### src/rtl/mem_port_arbiter_if.sv
// Requester and memory-side signal bundle for mem_port_arbiter.
// The arbiter uses the slave modport; the requesters/memory use the master modport.
interface mem_port_arbiter_if #(
    parameter int unsigned NUM_PORTS  = 2,
    parameter int unsigned ADDR_WIDTH = 16,
    parameter int unsigned DATA_WIDTH = 8
);
    logic [NUM_PORTS-1:0]            i_req;
    logic [NUM_PORTS-1:0]            i_rw;
    logic [NUM_PORTS*ADDR_WIDTH-1:0] i_address;
    logic [NUM_PORTS*DATA_WIDTH-1:0] i_data;
    logic [NUM_PORTS*DATA_WIDTH-1:0] o_data;
    logic [NUM_PORTS-1:0]            o_ack;
    logic                            o_busy;
    logic                            o_mem_en;
    logic                            o_mem_wea;
    logic [ADDR_WIDTH-1:0]           o_mem_address;
    logic [DATA_WIDTH-1:0]           o_mem_data;
    logic [DATA_WIDTH-1:0]           i_mem_data;

    modport slave (
        input  i_req, i_rw, i_address, i_data, i_mem_data,
        output o_data, o_ack, o_busy, o_mem_en, o_mem_wea, o_mem_address, o_mem_data
    );

    modport master (
        output i_req, i_rw, i_address, i_data, i_mem_data,
        input  o_data, o_ack, o_busy, o_mem_en, o_mem_wea, o_mem_address, o_mem_data
    );
endinterface

### src/rtl/mem_port_arbiter.sv
// Multi-port arbiter sharing one single-port memory: fixed-priority or round-robin grant,
// one access in flight, fixed memory read latency, per-port read-data hold registers.
module mem_port_arbiter #(
    parameter int unsigned NUM_PORTS   = 2,
    parameter int unsigned ADDR_WIDTH  = 16,
    parameter int unsigned DATA_WIDTH  = 8,
    parameter int unsigned MEM_LATENCY = 1,
    parameter int unsigned ARB_MODE    = 0
) (
    input  logic                  i_clk,
    input  logic                  i_reset,
    mem_port_arbiter_if.slave     io_bus
);
    localparam int unsigned IdxW = $clog2(NUM_PORTS);
    localparam logic [1:0] WaitInit = 2'((MEM_LATENCY > 1) ? MEM_LATENCY - 2 : 0);

    typedef logic [IdxW-1:0] idx_t;
    typedef enum logic [1:0] {StIdle, StAccess, StWait, StDone} state_t;

    state_t                  r_state;
    idx_t                    r_grant;
    idx_t                    r_last_grant;
    logic                    r_rw;
    logic [1:0]              r_wait_cnt;
    logic [NUM_PORTS-1:0]    r_ack;
    logic                    r_busy;
    logic                    r_mem_en;
    logic                    r_mem_wea;
    logic [ADDR_WIDTH-1:0]   r_mem_address;
    logic [DATA_WIDTH-1:0]   r_mem_data;
    logic [DATA_WIDTH-1:0]   r_hold [NUM_PORTS];

    logic                            w_found;
    idx_t                            w_pick;
    int unsigned                     w_cand;
    logic [ADDR_WIDTH-1:0]           w_addr;
    logic [DATA_WIDTH-1:0]           w_wdata;
    logic [NUM_PORTS*DATA_WIDTH-1:0] w_o_data;

    // Candidate order: 0..N-1 for fixed priority, last_grant+1.. wrapping for round-robin.
    always_comb begin
        w_found = 1'b0;
        w_pick  = '0;
        w_cand  = 0;
        for (int unsigned k = 0; k < NUM_PORTS; k++) begin
            if (ARB_MODE == 0) begin
                w_cand = k;
            end else begin
                w_cand = 32'(r_last_grant) + 32'd1 + k;
                if (w_cand >= NUM_PORTS) begin
                    w_cand = w_cand - NUM_PORTS;
                end
            end
            if (!w_found && io_bus.i_req[idx_t'(w_cand)]) begin
                w_found = 1'b1;
                w_pick  = idx_t'(w_cand);
            end
        end
    end

    assign w_addr  = io_bus.i_address[w_pick*ADDR_WIDTH +: ADDR_WIDTH];
    assign w_wdata = io_bus.i_data[w_pick*DATA_WIDTH +: DATA_WIDTH];

    always_ff @(posedge i_clk) begin
        if (i_reset) begin
            r_state       <= StIdle;
            r_grant       <= '0;
            r_last_grant  <= idx_t'(NUM_PORTS - 1);
            r_rw          <= 1'b0;
            r_wait_cnt    <= '0;
            r_ack         <= '0;
            r_busy        <= 1'b0;
            r_mem_en      <= 1'b0;
            r_mem_wea     <= 1'b0;
            r_mem_address <= '0;
            r_mem_data    <= '0;
            for (int unsigned p = 0; p < NUM_PORTS; p++) begin
                r_hold[p] <= '0;
            end
        end else begin
            r_ack <= '0;
            unique case (r_state)
                StIdle: begin
                    if (w_found) begin
                        r_state       <= StAccess;
                        r_busy        <= 1'b1;
                        r_grant       <= w_pick;
                        r_last_grant  <= w_pick;
                        r_rw          <= io_bus.i_rw[w_pick];
                        r_mem_en      <= 1'b1;
                        r_mem_wea     <= ~io_bus.i_rw[w_pick];
                        r_mem_address <= w_addr;
                        r_mem_data    <= w_wdata;
                    end
                end
                StAccess: begin
                    r_mem_en  <= 1'b0;
                    r_mem_wea <= 1'b0;
                    if (MEM_LATENCY == 1) begin
                        r_state        <= StDone;
                        r_ack[r_grant] <= 1'b1;
                    end else begin
                        r_state    <= StWait;
                        r_wait_cnt <= WaitInit;
                    end
                end
                StWait: begin
                    if (r_wait_cnt == 2'd0) begin
                        r_state        <= StDone;
                        r_ack[r_grant] <= 1'b1;
                    end else begin
                        r_wait_cnt <= r_wait_cnt - 2'd1;
                    end
                end
                StDone: begin
                    r_state <= StIdle;
                    r_busy  <= 1'b0;
                    if (r_rw) begin
                        r_hold[r_grant] <= io_bus.i_mem_data;
                    end
                end
                default: r_state <= StIdle;
            endcase
        end
    end

    // Read data bypasses the hold register during the ack cycle.
    always_comb begin
        w_o_data = '0;
        for (int unsigned p = 0; p < NUM_PORTS; p++) begin
            w_o_data[p*DATA_WIDTH +: DATA_WIDTH] = (r_ack[p] && r_rw) ? io_bus.i_mem_data
                                                                       : r_hold[p];
        end
    end

    assign io_bus.o_data        = w_o_data;
    assign io_bus.o_ack         = r_ack;
    assign io_bus.o_busy        = r_busy;
    assign io_bus.o_mem_en      = r_mem_en;
    assign io_bus.o_mem_wea     = r_mem_wea;
    assign io_bus.o_mem_address = r_mem_address;
    assign io_bus.o_mem_data    = r_mem_data;
endmodule

### src/flat_wrapper.sv
// flat-port wrapper written by rule: the top's interface ports become plain ports
module mem_port_arbiter_flat 
#(
    parameter int unsigned NUM_PORTS   = 2,
    parameter int unsigned ADDR_WIDTH  = 16,
    parameter int unsigned DATA_WIDTH  = 8,
    parameter int unsigned MEM_LATENCY = 1,
    parameter int unsigned ARB_MODE    = 0
)
  (i_clk, i_reset, io_bus_i_req, io_bus_i_rw, io_bus_i_address, io_bus_i_data, io_bus_i_mem_data, io_bus_o_data, io_bus_o_ack, io_bus_o_busy, io_bus_o_mem_en, io_bus_o_mem_wea, io_bus_o_mem_address, io_bus_o_mem_data);
  mem_port_arbiter_if #(.NUM_PORTS(NUM_PORTS), .ADDR_WIDTH(ADDR_WIDTH), .DATA_WIDTH(DATA_WIDTH)) io_bus_i ();
  input  logic i_clk;
  input  logic i_reset;
  input wire logic [$bits(io_bus_i.i_req)-1:0] io_bus_i_req;
  input wire logic [$bits(io_bus_i.i_rw)-1:0] io_bus_i_rw;
  input wire logic [$bits(io_bus_i.i_address)-1:0] io_bus_i_address;
  input wire logic [$bits(io_bus_i.i_data)-1:0] io_bus_i_data;
  input wire logic [$bits(io_bus_i.i_mem_data)-1:0] io_bus_i_mem_data;
  output wire logic [$bits(io_bus_i.o_data)-1:0] io_bus_o_data;
  output wire logic [$bits(io_bus_i.o_ack)-1:0] io_bus_o_ack;
  output wire logic [$bits(io_bus_i.o_busy)-1:0] io_bus_o_busy;
  output wire logic [$bits(io_bus_i.o_mem_en)-1:0] io_bus_o_mem_en;
  output wire logic [$bits(io_bus_i.o_mem_wea)-1:0] io_bus_o_mem_wea;
  output wire logic [$bits(io_bus_i.o_mem_address)-1:0] io_bus_o_mem_address;
  output wire logic [$bits(io_bus_i.o_mem_data)-1:0] io_bus_o_mem_data;
  assign io_bus_i.i_req = io_bus_i_req;
  assign io_bus_i.i_rw = io_bus_i_rw;
  assign io_bus_i.i_address = io_bus_i_address;
  assign io_bus_i.i_data = io_bus_i_data;
  assign io_bus_i.i_mem_data = io_bus_i_mem_data;
  assign io_bus_o_data = io_bus_i.o_data;
  assign io_bus_o_ack = io_bus_i.o_ack;
  assign io_bus_o_busy = io_bus_i.o_busy;
  assign io_bus_o_mem_en = io_bus_i.o_mem_en;
  assign io_bus_o_mem_wea = io_bus_i.o_mem_wea;
  assign io_bus_o_mem_address = io_bus_i.o_mem_address;
  assign io_bus_o_mem_data = io_bus_i.o_mem_data;
  mem_port_arbiter #(.NUM_PORTS(NUM_PORTS), .ADDR_WIDTH(ADDR_WIDTH), .DATA_WIDTH(DATA_WIDTH), .MEM_LATENCY(MEM_LATENCY), .ARB_MODE(ARB_MODE)) u_core (.i_clk(i_clk), .i_reset(i_reset), .io_bus(io_bus_i));
endmodule
### config.mk
export PLATFORM = asap7
export DESIGN_NAME = mem_port_arbiter_flat
export DESIGN_NICKNAME = d
export VERILOG_FILES = /design/src/rtl/mem_port_arbiter_if.sv /design/src/rtl/mem_port_arbiter.sv /design/src/flat_wrapper.sv
export SDC_FILE = /design/constraint.sdc
export NUM_CORES = 1
export LEC_CHECK = 0
export ABC_AREA = 0
export BUFFER_PORTS_ARGS = -buffer_cell BUFx2_ASAP7_75t_R
export CORE_UTILIZATION = 46
export CORNER = TC
export DETAILED_ROUTE_END_ITERATION = 8
export PLACE_DENSITY = 0.78
export SLEW_MARGIN = 25
export SYNTH_ARGS = -nofsm -noshare
export SYNTH_HDL_FRONTEND = slang
export SYNTH_SLANG_ARGS = --single-unit
### constraint.sdc
# times in ps, capacitances in fF
create_clock -name i_clk -period 223 [get_ports i_clk]
set_clock_uncertainty 10 [all_clocks]
set_input_delay 55.75 -clock i_clk [delete_from_list [all_inputs] [get_ports i_clk]]
set_output_delay 55.75 -clock i_clk [all_outputs]
set_load 2 [all_outputs]
==> summary.md, run 1 <==
| Metric | Value |
|---|---|
| Most instantiated cells after synthesis | DFFHQNx1 (51), AO21x1 (50), INVx1 (38) |
| R2R Setup Slk | -6 ps |
| ANT nets after route | 0 |
| Vias in the first global route | a little under 3000 |
| Comb pwr share | 35.4% |
| Die height | 11.2 um |
| Detailed Route WL | 841 um |
| M3 WL | ~400 um |
| Final setup fails | 23 |
| WP data arrival | 233 ps |
| Place WS | -13.3 ps |
| Drt drc | 0 |
| Status | finished with violations |
| Part of the power in the clock network | around 25% |
| GPL Wtd Cong | roughly 0.53 |
| Synthesized cell area | ~40 um^2 |
| Yosys cell types | 27 |
| Syn-to-layout area delta | 33.3% |
| Die width | ~11 um |
| Wl on M2 | just under 300 um |
| Critical Path Source Type | register |
| Static Leak | approximately 54 nW |
| Hpwl dp | 646 um |
| Initial core utilization | between 40% and 50% |
| Sequential area share after synthesis | 38.0% |
| Layout cell share with drive strength beyond 1 | approximately 52% |
| H-tree depth | 2 |
| Sequential fraction of design power | 39.7% |
| Slew Limit Headroom | 81.3% |
| Via Count | 3071 |
| CTS Buffer Depth | 2 |
| Core Area | between 80 and 90 um^2 |
| Internal cell power | between 500 and 600 uW |
| Hold Crit Start | io_bus_i_mem_data[1] |
| Rows | 33 |
| RSZ-0062 raised after global routing | true |
| Critical path class | register to output port |
| PD cells | ~16000 nW/um^2 |
| # IOs | approximately 110 |
| Fmax | approximately 3.4 GHz |
| Reg-to-Reg Start | u_core.r_rw |
| Root Buffer | BUFx2 |
| Final Power | approximately 840 uW |
| Failing checks | setup timing |
| Worst IR Drop VDD | roughly 5700 uV |
| Slowest cell on crit path | DFFHQNx1 |
| GRT Total Usage | 8.17% |
| Final critical-path share of the clock period | 134% |
| Synth Register Bits | just over 50 |
| Num CTS Buffers | 5 |
| CTS tree | done |
| Crit. Startpoint | u_core.r_rw |
| Routed length on M4 | about 110 um |
| Most common cell in the netlist | DFFHQNx1 |
| Asr flop ratio synth | 0% |
| Synth warnings | 1 |
| Finished Cell Area | about 52 um^2 |
| Die area | about 130 um^2 |
| Cell count after synthesis | about 310 |
| Minimum clock period | just under 300 ps |
| Dpl cells | 477 |
| Clock latency on the worst-skew pair | 60 ps |
| Max Slew Vio Count | 0 |
| Clock sinks | 51 |
| Syn_area_per_cell | 0.126 um^2 |
| Fillers | 429 |
| First-pass GRT wire length | between 1000 and 1500 um |
| Post-synth top area share | 38.0% |
| Setup ws final | -75.3 ps |
| Dpl cell area | 48.0 um^2 |
| Detailed Route Iter0 Violations | 76 |
| Initial DRT Pass Iterations | 4 |
| Min-delay worst type | input pin to register |
| Synth Net Count | 373 |
| Core Util, Final | between 60% and 70% |
| Vias per cell | 6.09 |
| Port Buf Inserts | about 110 |
| Diodes inserted | 0 |
| Reg clk slew, reported paths | around 50 ps |
| Slowest Stage Delay on Critical Path | roughly 70 ps |
| Hold_ws | just over 5 ps |
| Switching part of the total | 28.4% |
| Largest net degree at the start of global routing | 25 |
| Nets@finish | around 500 |
| Routed wire per std cell | between 1.5 and 2 um |
| Crit-path cells | OR2x6 > NAND2x1 > OA21x2 > BUFx3 |
| CP Capture Type | output port |
| Worst Tran Pin Value | approximately 60 ps |
| Non-filler instance count after layout | approximately 500 |
| Overflow left after global routing | 0 |
| Top post-synthesis cells by area | DFFHQNx1 (38%), AO21x1 (11%), OA21x2 (8.6%) |
| Ys flop type | DFFHQNx1 |
| Setup TNS | -1242 ps |
| Net Sw Power | between 200 and 250 uW |
| Final hold viol count | 0 |
| Max Fanout on Critical Path | 16 |
| Max-Cap Viols | 0 |
| Critical path required time | ~160 ps |
| Yosys top cell by area | DFFHQNx1 |
## metal layers
layer | vias to the layer above | share of wire [%] | GRT usage (%)
M7 | - | 0 | 0
M5 | 0 | 4.8 | 2.98
M2 | 1530 | 34 | 16.5
M4 | 45 | 13 | 5.00
M3 | 179 | 47 | 15.7
M1 | 1317 | - | -
M6 | 0 | 0 | 0
## path summary, 6_finish.rpt
| check | to | depth (start not counted) |
|---|---|---|
| setup / recovery | io_bus_o_data[1] | 4 |
| hold / removal | u_core.r_hold[0][1] | 2 |
| setup reg to reg | u_core.r_hold[1][7] | 5 |
| hold reg to reg | u_core.io_bus.o_ack[0] | 1 |
## power by group through the flow
stage | clock network, mW | logic [mW] | registers (mW)
final | 0.209 | 0.296 | 0.332
after floorplan | 0 | 0.190 | 0.343
after detailed placement | 0 | 0.258 | 0.344
after global placement | 0 | 0.255 | 0.344
after CTS | 0.211 | 0.272 | 0.332
after global routing | 0.219 | 0.309 | 0.334
## layout by cell type, fill, tap and decap left out, types with 14 or more instances in the layout
cell type and n:
BUFx2 70, BUFx3 69, DFFHQNx1 51, AO21x1 50, INVx1 36, OA21x2 33
AND3x1 27, OA211x2 24, NAND2x1 19, OAI21x1 18, BUFx6f 14
## worst max-delay path: cells and delay by family, from the launching register on
family | cells | cell delay (ps)
AO/OA/AOI/OAI | 1 | 23
buffers and inverters | 1 | 18
flip-flops | 1 | 72
AND/OR/NAND/NOR | 2 | 56
## final cells by class
type                            instances  area [um^2]  area share, %
Clock buffer                            7         1.24           2.38
Timing Repair Buffer                  148         12.8           24.6
Sequential cell                        51         14.9           28.5
Multi-Input combinational cell        192         19.4           37.2
Tap cell                               66         1.92           3.69
Clock inverter                          1        0.117          0.224
Inverter                               39         1.75           3.36
## sequential cells by signal, indices dropped and copies added (netlist names)
register and flops:
u_core.io_bus.o_ack 2, u_core.io_bus.o_busy 1, u_core.io_bus.o_mem_address 16, u_core.io_bus.o_mem_data 8, u_core.io_bus.o_mem_en 1, u_core.io_bus.o_mem_wea 1
u_core.r_grant 1, u_core.r_hold 16, u_core.r_rw 1, u_core.r_state 2, u_core.r_wait_cnt 2
## cell families after synthesis
group                     after synthesis  share of synthesized area [%]
xor gates and xnor gates                1                          0.410
and+or+nand+nor                        58                           13.5
DFF                                    51                           38.0
AOI/OAI and AO/OA                     132                           34.9
buffers and inverters                  69                           13.2
## what timing repair did
action / in CTS / in global routing
setup endpoints to repair: 46 / 63
hold endpoints to repair: 0 / 5
pin swaps: 1 / 1
cloned: 1 / 0
hold buffers: 0 / 3
gates resized for setup: 34 / 22
setup buffers: 3 / 13
Note: power is estimated with default switching activity, not from simulation.
==> inputs of run 2 (changes only) <==
--- a/config.mk
+++ b/config.mk
@@ -7,10 +7,13 @@
 export LEC_CHECK = 0
 export ABC_AREA = 0
 export BUFFER_PORTS_ARGS = -buffer_cell BUFx2_ASAP7_75t_R
-export CORE_UTILIZATION = 46
+export CELL_PAD_IN_SITES_DETAIL_PLACEMENT = 1
+export CELL_PAD_IN_SITES_GLOBAL_PLACEMENT = 1
+export CORE_MARGIN = 0.75
+export CORE_UTILIZATION = 35
 export CORNER = TC
 export DETAILED_ROUTE_END_ITERATION = 8
-export PLACE_DENSITY = 0.78
+export PLACE_DENSITY_LB_ADDON = 0.1
 export SLEW_MARGIN = 25
 export SYNTH_ARGS = -nofsm -noshare
 export SYNTH_HDL_FRONTEND = slang
==> run 2 against run 1 <==
Compared with the run above:
- the run still ends with setup timing unresolved
- clock power shrank 35%
- worst hold slack better by 0.099 ps
- combinational power decreased by 1%
- cell area shrank 1.2%
- via count is 0.68% higher
- register-to-register slack gained 3 ps
- utilization decreased by 16 points
- first-iteration DRC count shrank 2.6%
- largest cell class unchanged
==> summary.md, run 2 (synthesized netlist as in run 1, its figures left out) <==
| Metric | Value |
|---|---|
| Drt drc | 0 |
| RR Endpoint | u_core.r_hold[1][1] |
| # IOs | between 100 and 150 |
| Part of the power in the clock network | 17.7% |
| Slew Limit Headroom | between 70 and 80% |
| Num CTS Buffers | 5 |
| Initial DRT Pass Iterations | 3 |
| Critical Path End | io_bus_o_data[15] |
| Overflow left after global routing | 0 |
| Critical path required time | ~160 ps |
| Comb pwr share | roughly two fifths |
| Worst R2R Path Depth | 5 |
| Final hold viol count | 0 |
| Crit. Startpoint | u_core.r_rw |
| R2R Setup Slk | -4 ps |
| Slowest cell on crit path | DFFHQNx1 |
| Clock latency on the worst-skew pair | approximately 58 ps |
| Hold Crit Depth | 2 |
| Critical Path Source Type | register |
| RSZ-0062 raised after global routing | true |
| Final setup fails | 31 |
| Largest net degree at the start of global routing | 25 |
| Max Fanout on Critical Path | 16 |
| Crit-path cells | OR2x6 > NAND2x1 > OA21x2 > BUFx2 |
| Fillers | about 750 |
| Net Sw Power | about 230 uW |
| Fmax | around 3.4 GHz |
| Port Buf Inserts | 106 |
| Slowest Stage Delay on Critical Path | roughly 70 ps |
| Non-filler instance count after layout | 510 |
| Nets@finish | 496 |
| Initial core utilization | 36.2% |
| Dpl cells | ~500 |
| First-pass GRT wire length | around 1400 um |
| Rows | 38 |
| PD cells | between 10000 and 15000 nW/um^2 |
| Status | finished with violations |
| Dpl cell area | roughly 49 um^2 |
| Clock sinks | between 50 and 60 |
| Reg clk slew, reported paths | about 47 ps |
| Final critical-path share of the clock period | 134% |
| Internal cell power | between 500 and 600 uW |
| Most frequent cells in the layout | BUFx2 (72), BUFx3 (64), DFFHQNx1 (51) |
| Die area | 146 um^2 |
| Finished Cell Area | approximately 52 um^2 |
| CP Capture Type | output port |
| WP data arrival | 232 ps |
| GRT Total Usage | between 7 and 8% |
| Hpwl dp | a little under 700 um |
| GPL Wtd Cong | 0.530 |
| Detailed Route WL | 885 um |
| Max-Cap Viols | 0 |
| Switching part of the total | 29.7% |
| Die height | between 10 and 15 um |
| Worst Tran Pin Value | ~64 ps |
| Commonest non-fill, non-tap cell in the layout | BUFx2 |
| Root Buffer | BUFx2 |
| Failing checks | setup timing |
| Reg-to-Reg Start | u_core.r_rw |
| Diodes inserted | 0 |
| ANT nets after route | 0 |
| Routed wire per std cell | between 1.5 and 2 um |
| Via Count | around 3100 |
| Min-delay worst type | input pin to register |
| Die width | 12.1 um |
| Syn-to-layout area delta | 31.7% |
| Max Slew Vio Count | 0 |
| Vias in the first global route | roughly 3100 |
| Setup ws final | -75.2 ps |
| CTS tree | done |
| Static Leak | roughly 52 nW |
| CTS Buffer Depth | 2 |
| Core Area | ~110 um^2 |
| H-tree depth | 2 |
| Sequential fraction of design power | a little over two fifths |
| Hold_ws | 5.22 ps |
| Minimum clock period | just under 300 ps |
| Final Power | about 760 uW |
| Critical path class | register to output port |
| Detailed Route Iter0 Violations | 74 |
| Layout cell share with drive strength beyond 1 | 51.8% |
| Worst IR Drop VDD | about 5500 uV |
| Vias per cell | 6.06 |
run 2: how the worst min path moves through the flow:
stage / start / to
3_5_place_dp: u_core.r_wait_cnt[1] / u_core.r_wait_cnt[1]
6_report: io_bus_i_mem_data[0] / u_core.r_hold[1][0]
4_1_cts: io_bus_i_mem_data[1] / u_core.r_hold[0][1]
5_1_grt: io_bus_i_mem_data[1] / u_core.r_hold[0][1]
2_1_floorplan: u_core.r_wait_cnt[1] / u_core.r_wait_cnt[1]
3_3_place_gp: u_core.r_wait_cnt[1] / u_core.r_wait_cnt[1]
run 2: timing repair:
action | in CTS | in global routing
pin swaps | 1 | 1
cloned | 1 | 0
hold buffers | 0 | 0
setup buffers | 4 | 11
gates resized for setup | 19 | 34
endpoints found under the setup margin | 31 | 62
run 2: metal layers:
metal	vias up	global-route usage, %	wire [um]
M1	1309	-	-
M2	1584	15.3	363
M3	149	14.4	411
M4	50	3.70	74
M5	0	2.73	36
M6	0	0	0
M7	-	0	0
run 2: area by class of cell:
type / instances / area [um^2] / share of cell area, %
clock buffers: 7 / 0.685 / 1.33
flip-flops and latches: 51 / 14.9 / 28.9
well taps: 76 / 2.22 / 4.30
multi-input cells: 191 / 19.3 / 37.5
inverters: 39 / 1.75 / 3.40
repair buffers: 146 / 12.7 / 24.6
run 2: critical path, delay by kind of cell (launching register included):
family,cells,cell delay [ps]
AND/OR/NAND/NOR,2,57
flip-flops,1,70
AO/OA/AOI/OAI,1,23
buffers and inverters,1,20
run 2: power groups by stage:
stage          combinational, mW  sequential [mW]  clock, mW
2_1_floorplan              0.190            0.343          0
3_3_place_gp               0.262            0.345          0
3_5_place_dp               0.264            0.345          0
4_1_cts                    0.269            0.333      0.138
5_1_grt                    0.308            0.334      0.145
6_report                   0.292            0.332      0.135
run 2: per-stage QoR:
step	utilization, %	setup slack (ps)	TNS (ps)
floorplan	-	-8.74	-47.4
global placement	45.0	-12.0	-179
detailed placement	45.0	-16.4	-242
CTS	46.2	-76.6	-1356
global route	47.7	-87.9	-1639
finish	47.7	-75.2	-1221
==> inputs of run 3 (changes only) <==
--- a/config.mk
+++ b/config.mk
@@ -10,7 +10,7 @@
 export CELL_PAD_IN_SITES_DETAIL_PLACEMENT = 1
 export CELL_PAD_IN_SITES_GLOBAL_PLACEMENT = 1
 export CORE_MARGIN = 0.75
-export CORE_UTILIZATION = 35
+export CORE_UTILIZATION = 42
 export CORNER = TC
 export DETAILED_ROUTE_END_ITERATION = 8
 export PLACE_DENSITY_LB_ADDON = 0.1
==> constraint.sdc (replaced) <==
# times in ps, capacitances in fF
create_clock -name i_clk -period 370 [get_ports i_clk]
set_clock_uncertainty 10 [all_clocks]
set_input_delay 92.5 -clock i_clk [delete_from_list [all_inputs] [get_ports i_clk]]
set_output_delay 92.5 -clock i_clk [all_outputs]
set_load 2 [all_outputs]
==> run 3 against run 2 <==
Compared with the run above:
- the flow now finishes without violations
- global-route usage up 0.92 points
- total power fell by 44%
- wire length decreased by 6.4%
- cell count fell by 7.5%
- critical path depth did not move
- combinational power down 52%
- sequential cell count is the same
- die area down 15%
- clock-buffer cell count unchanged
- largest cell class unchanged
- highest routed layer unchanged
==> summary.md, run 3 (synthesized netlist as in run 1, its figures left out) <==
| Metric | Value |
|---|---|
| PD cells | between 9000 and 10000 nW/um^2 |
| Critical path required time | approximately 270 ps |
| Wl on M2 | 318 um |
| Clock latency on the worst-skew pair | about 58 ps |
| Diodes inserted | 0 |
| CTS resizes | 0 |
| Largest net degree at the start of global routing | 30 |
| Commonest non-fill, non-tap cell in the layout | BUFx2 |
| Most frequent cells in the layout | BUFx2 (111), DFFHQNx1 (51), AO21x1 (50) |
| Vias per cell | ~6.4 |
| First-pass GRT wire length | between 1000 and 1500 um |
| CTS Buffer Depth | 2 |
| Port Buf Inserts | roughly 110 |
| Vias in the first global route | 3054 |
| Dpl cells | 465 |
| Num CTS Buffers | 5 |
| Hpwl dp | roughly 620 um |
| Fillers | 709 |
| Core Area | around 90 um^2 |
| Routed wire per std cell | 1.75 um |
| Initial core utilization | a little over two fifths |
| Worst Tran Pin Value | about 97 ps |
| M3 WL | 397 um |
| Rows | 35 |
| Slowest cell on crit path | DFFHQNx1 |
| Non-filler instance count after layout | around 470 |
| ANT nets after route | 0 |
| CTS tree | done |
| Nets@finish | ~460 |
| Storage cell area | 14.9 um^2 |
| Fmax | ~2.8 GHz |
| Final critical-path share of the clock period | between 90% and 100% |
| Reg clk slew, reported paths | between 40 and 50 ps |
| Initial DRT Pass Iterations | 2 |
| Via Count | ~3000 |
| Final setup fails | 0 |
| Static Leak | 43.2 nW |
| Routed length on M4 | a little over 70 um |
| Drt drc | 0 |
| Root Buffer | BUFx2 |
| Critical Path Source Type | register |
| Slew Limit Headroom | 69.8% |
| GPL Wtd Cong | approximately 0.53 |
| # IOs | between 100 and 150 |
| Crit-path cells | OR2x2 > NAND2x1 > OA21x2 > BUFx2 |
| Status | complete, no violations |
| Syn-to-layout area delta | 19.8% |
| Layout cell share with drive strength beyond 1 | 47.3% |
| WP data arrival | 253 ps |
| Overflow left after global routing | 0 |
| Detailed Route Iter0 Violations | 41 |
| RSZ-0062 raised after global routing | false |
| Post-CTS Setup Bufs | 0 |
| Post-CTS Hold Buffers | 0 |
| Detailed Route WL | 828 um |
| Delay-heaviest family, CP | simple AND/OR/NAND/NOR gates |
| Die height | around 11 um |
| Die width | between 10 and 15 um |
| Worst IR Drop VDD | ~1900 uV |
| Max Fanout on Critical Path | 16 |
| Finished Cell Area | approximately 47 um^2 |
| Area of the multi-input gates | between 15 and 20 um^2 |
| GRT Total Usage | slightly above 8% |
| Clock sinks | just over 50 |
| Max Slew Vio Count | 0 |
| Setup TNS | 0 ps |
| Final hold viol count | 0 |
| Dpl cell area | 46.1 um^2 |
| Max-Cap Viols | 0 |
| Die area | about 120 um^2 |
| Slowest Stage Delay on Critical Path | 73 ps |
| Minimum clock period | about 360 ps |
| H-tree depth | 2 |
| Worst path buffer plus inverter count | 1 |
| Min-delay worst type | input pin to register |
| Critical path class | register to output port |
| CP Capture Type | output port |
-- run 3: cell count changes in the layout (fill, tap and decap cells not counted), sizes merged --
| cell | before | now |
|---|---|---|
| BUF | 153 | 121 |
-- run 3: stage by stage --
| stage | power, mW | setup WS, ps | hold slack [ps] | utilization (%) |
|---|---|---|---|---|
| after global placement | 0.350 | 73.7 | 50.7 | 50.8 |
| after global routing | 0.437 | 1.18 | 40.4 | 51.6 |
| after floorplan | 0.319 | 76.6 | 48.8 | - |
| final | 0.422 | 14.3 | 44.6 | 51.6 |
| after CTS | 0.425 | 12.8 | 43.7 | 51.6 |
| after detailed placement | 0.350 | 71.3 | 51.1 | 50.8 |
-- run 3: layout make-up --
class,count,area share [%]
multi-input combinational,191,40.8
sequential,51,31.8
inverter,39,3.67
timing repair buffer,114,18.0
clock buffer,7,1.46
tap,70,4.36
-- run 3: power breakdown --
group          leakage [nW]  switching (mW)  internal, mW  total, mW
clock                 0.784          0.0505        0.0301     0.0806
sequential             11.4          0.0101         0.192      0.202
combinational          31.0          0.0680        0.0718      0.140
total                  43.2           0.129         0.294      0.422
-- run 3: worst paths after layout --
check / from / endpoint / slack (ps) / cells past startpoint
setup / recovery: u_core.r_rw / io_bus_o_data[12] / 14 / 4
hold reg to reg: u_core.r_wait_cnt[1] / u_core.r_wait_cnt[1] / 50 / 2
setup reg to reg: u_core.r_state[1] / u_core.io_bus.o_mem_address[15] / 89 / 3
hold / removal: io_bus_i_mem_data[5] / u_core.r_hold[0][5] / 45 / 2
-- run 3: metal layers --
metal | GRT usage, % | share of wire (%)
M4 | 3.79 | 8.6
M7 | 0 | 0
M2 | 16.6 | 38
M3 | 17.1 | 48
M5 | 2.75 | 5.0
M6 | 0 | 0
-- run 3: worst reg2reg max path, stage delays in order (launching register included) --
cell and delay, ps:
DFFHQNx1 92, AND2x4 56, NAND2x2 61, OA211x2 50
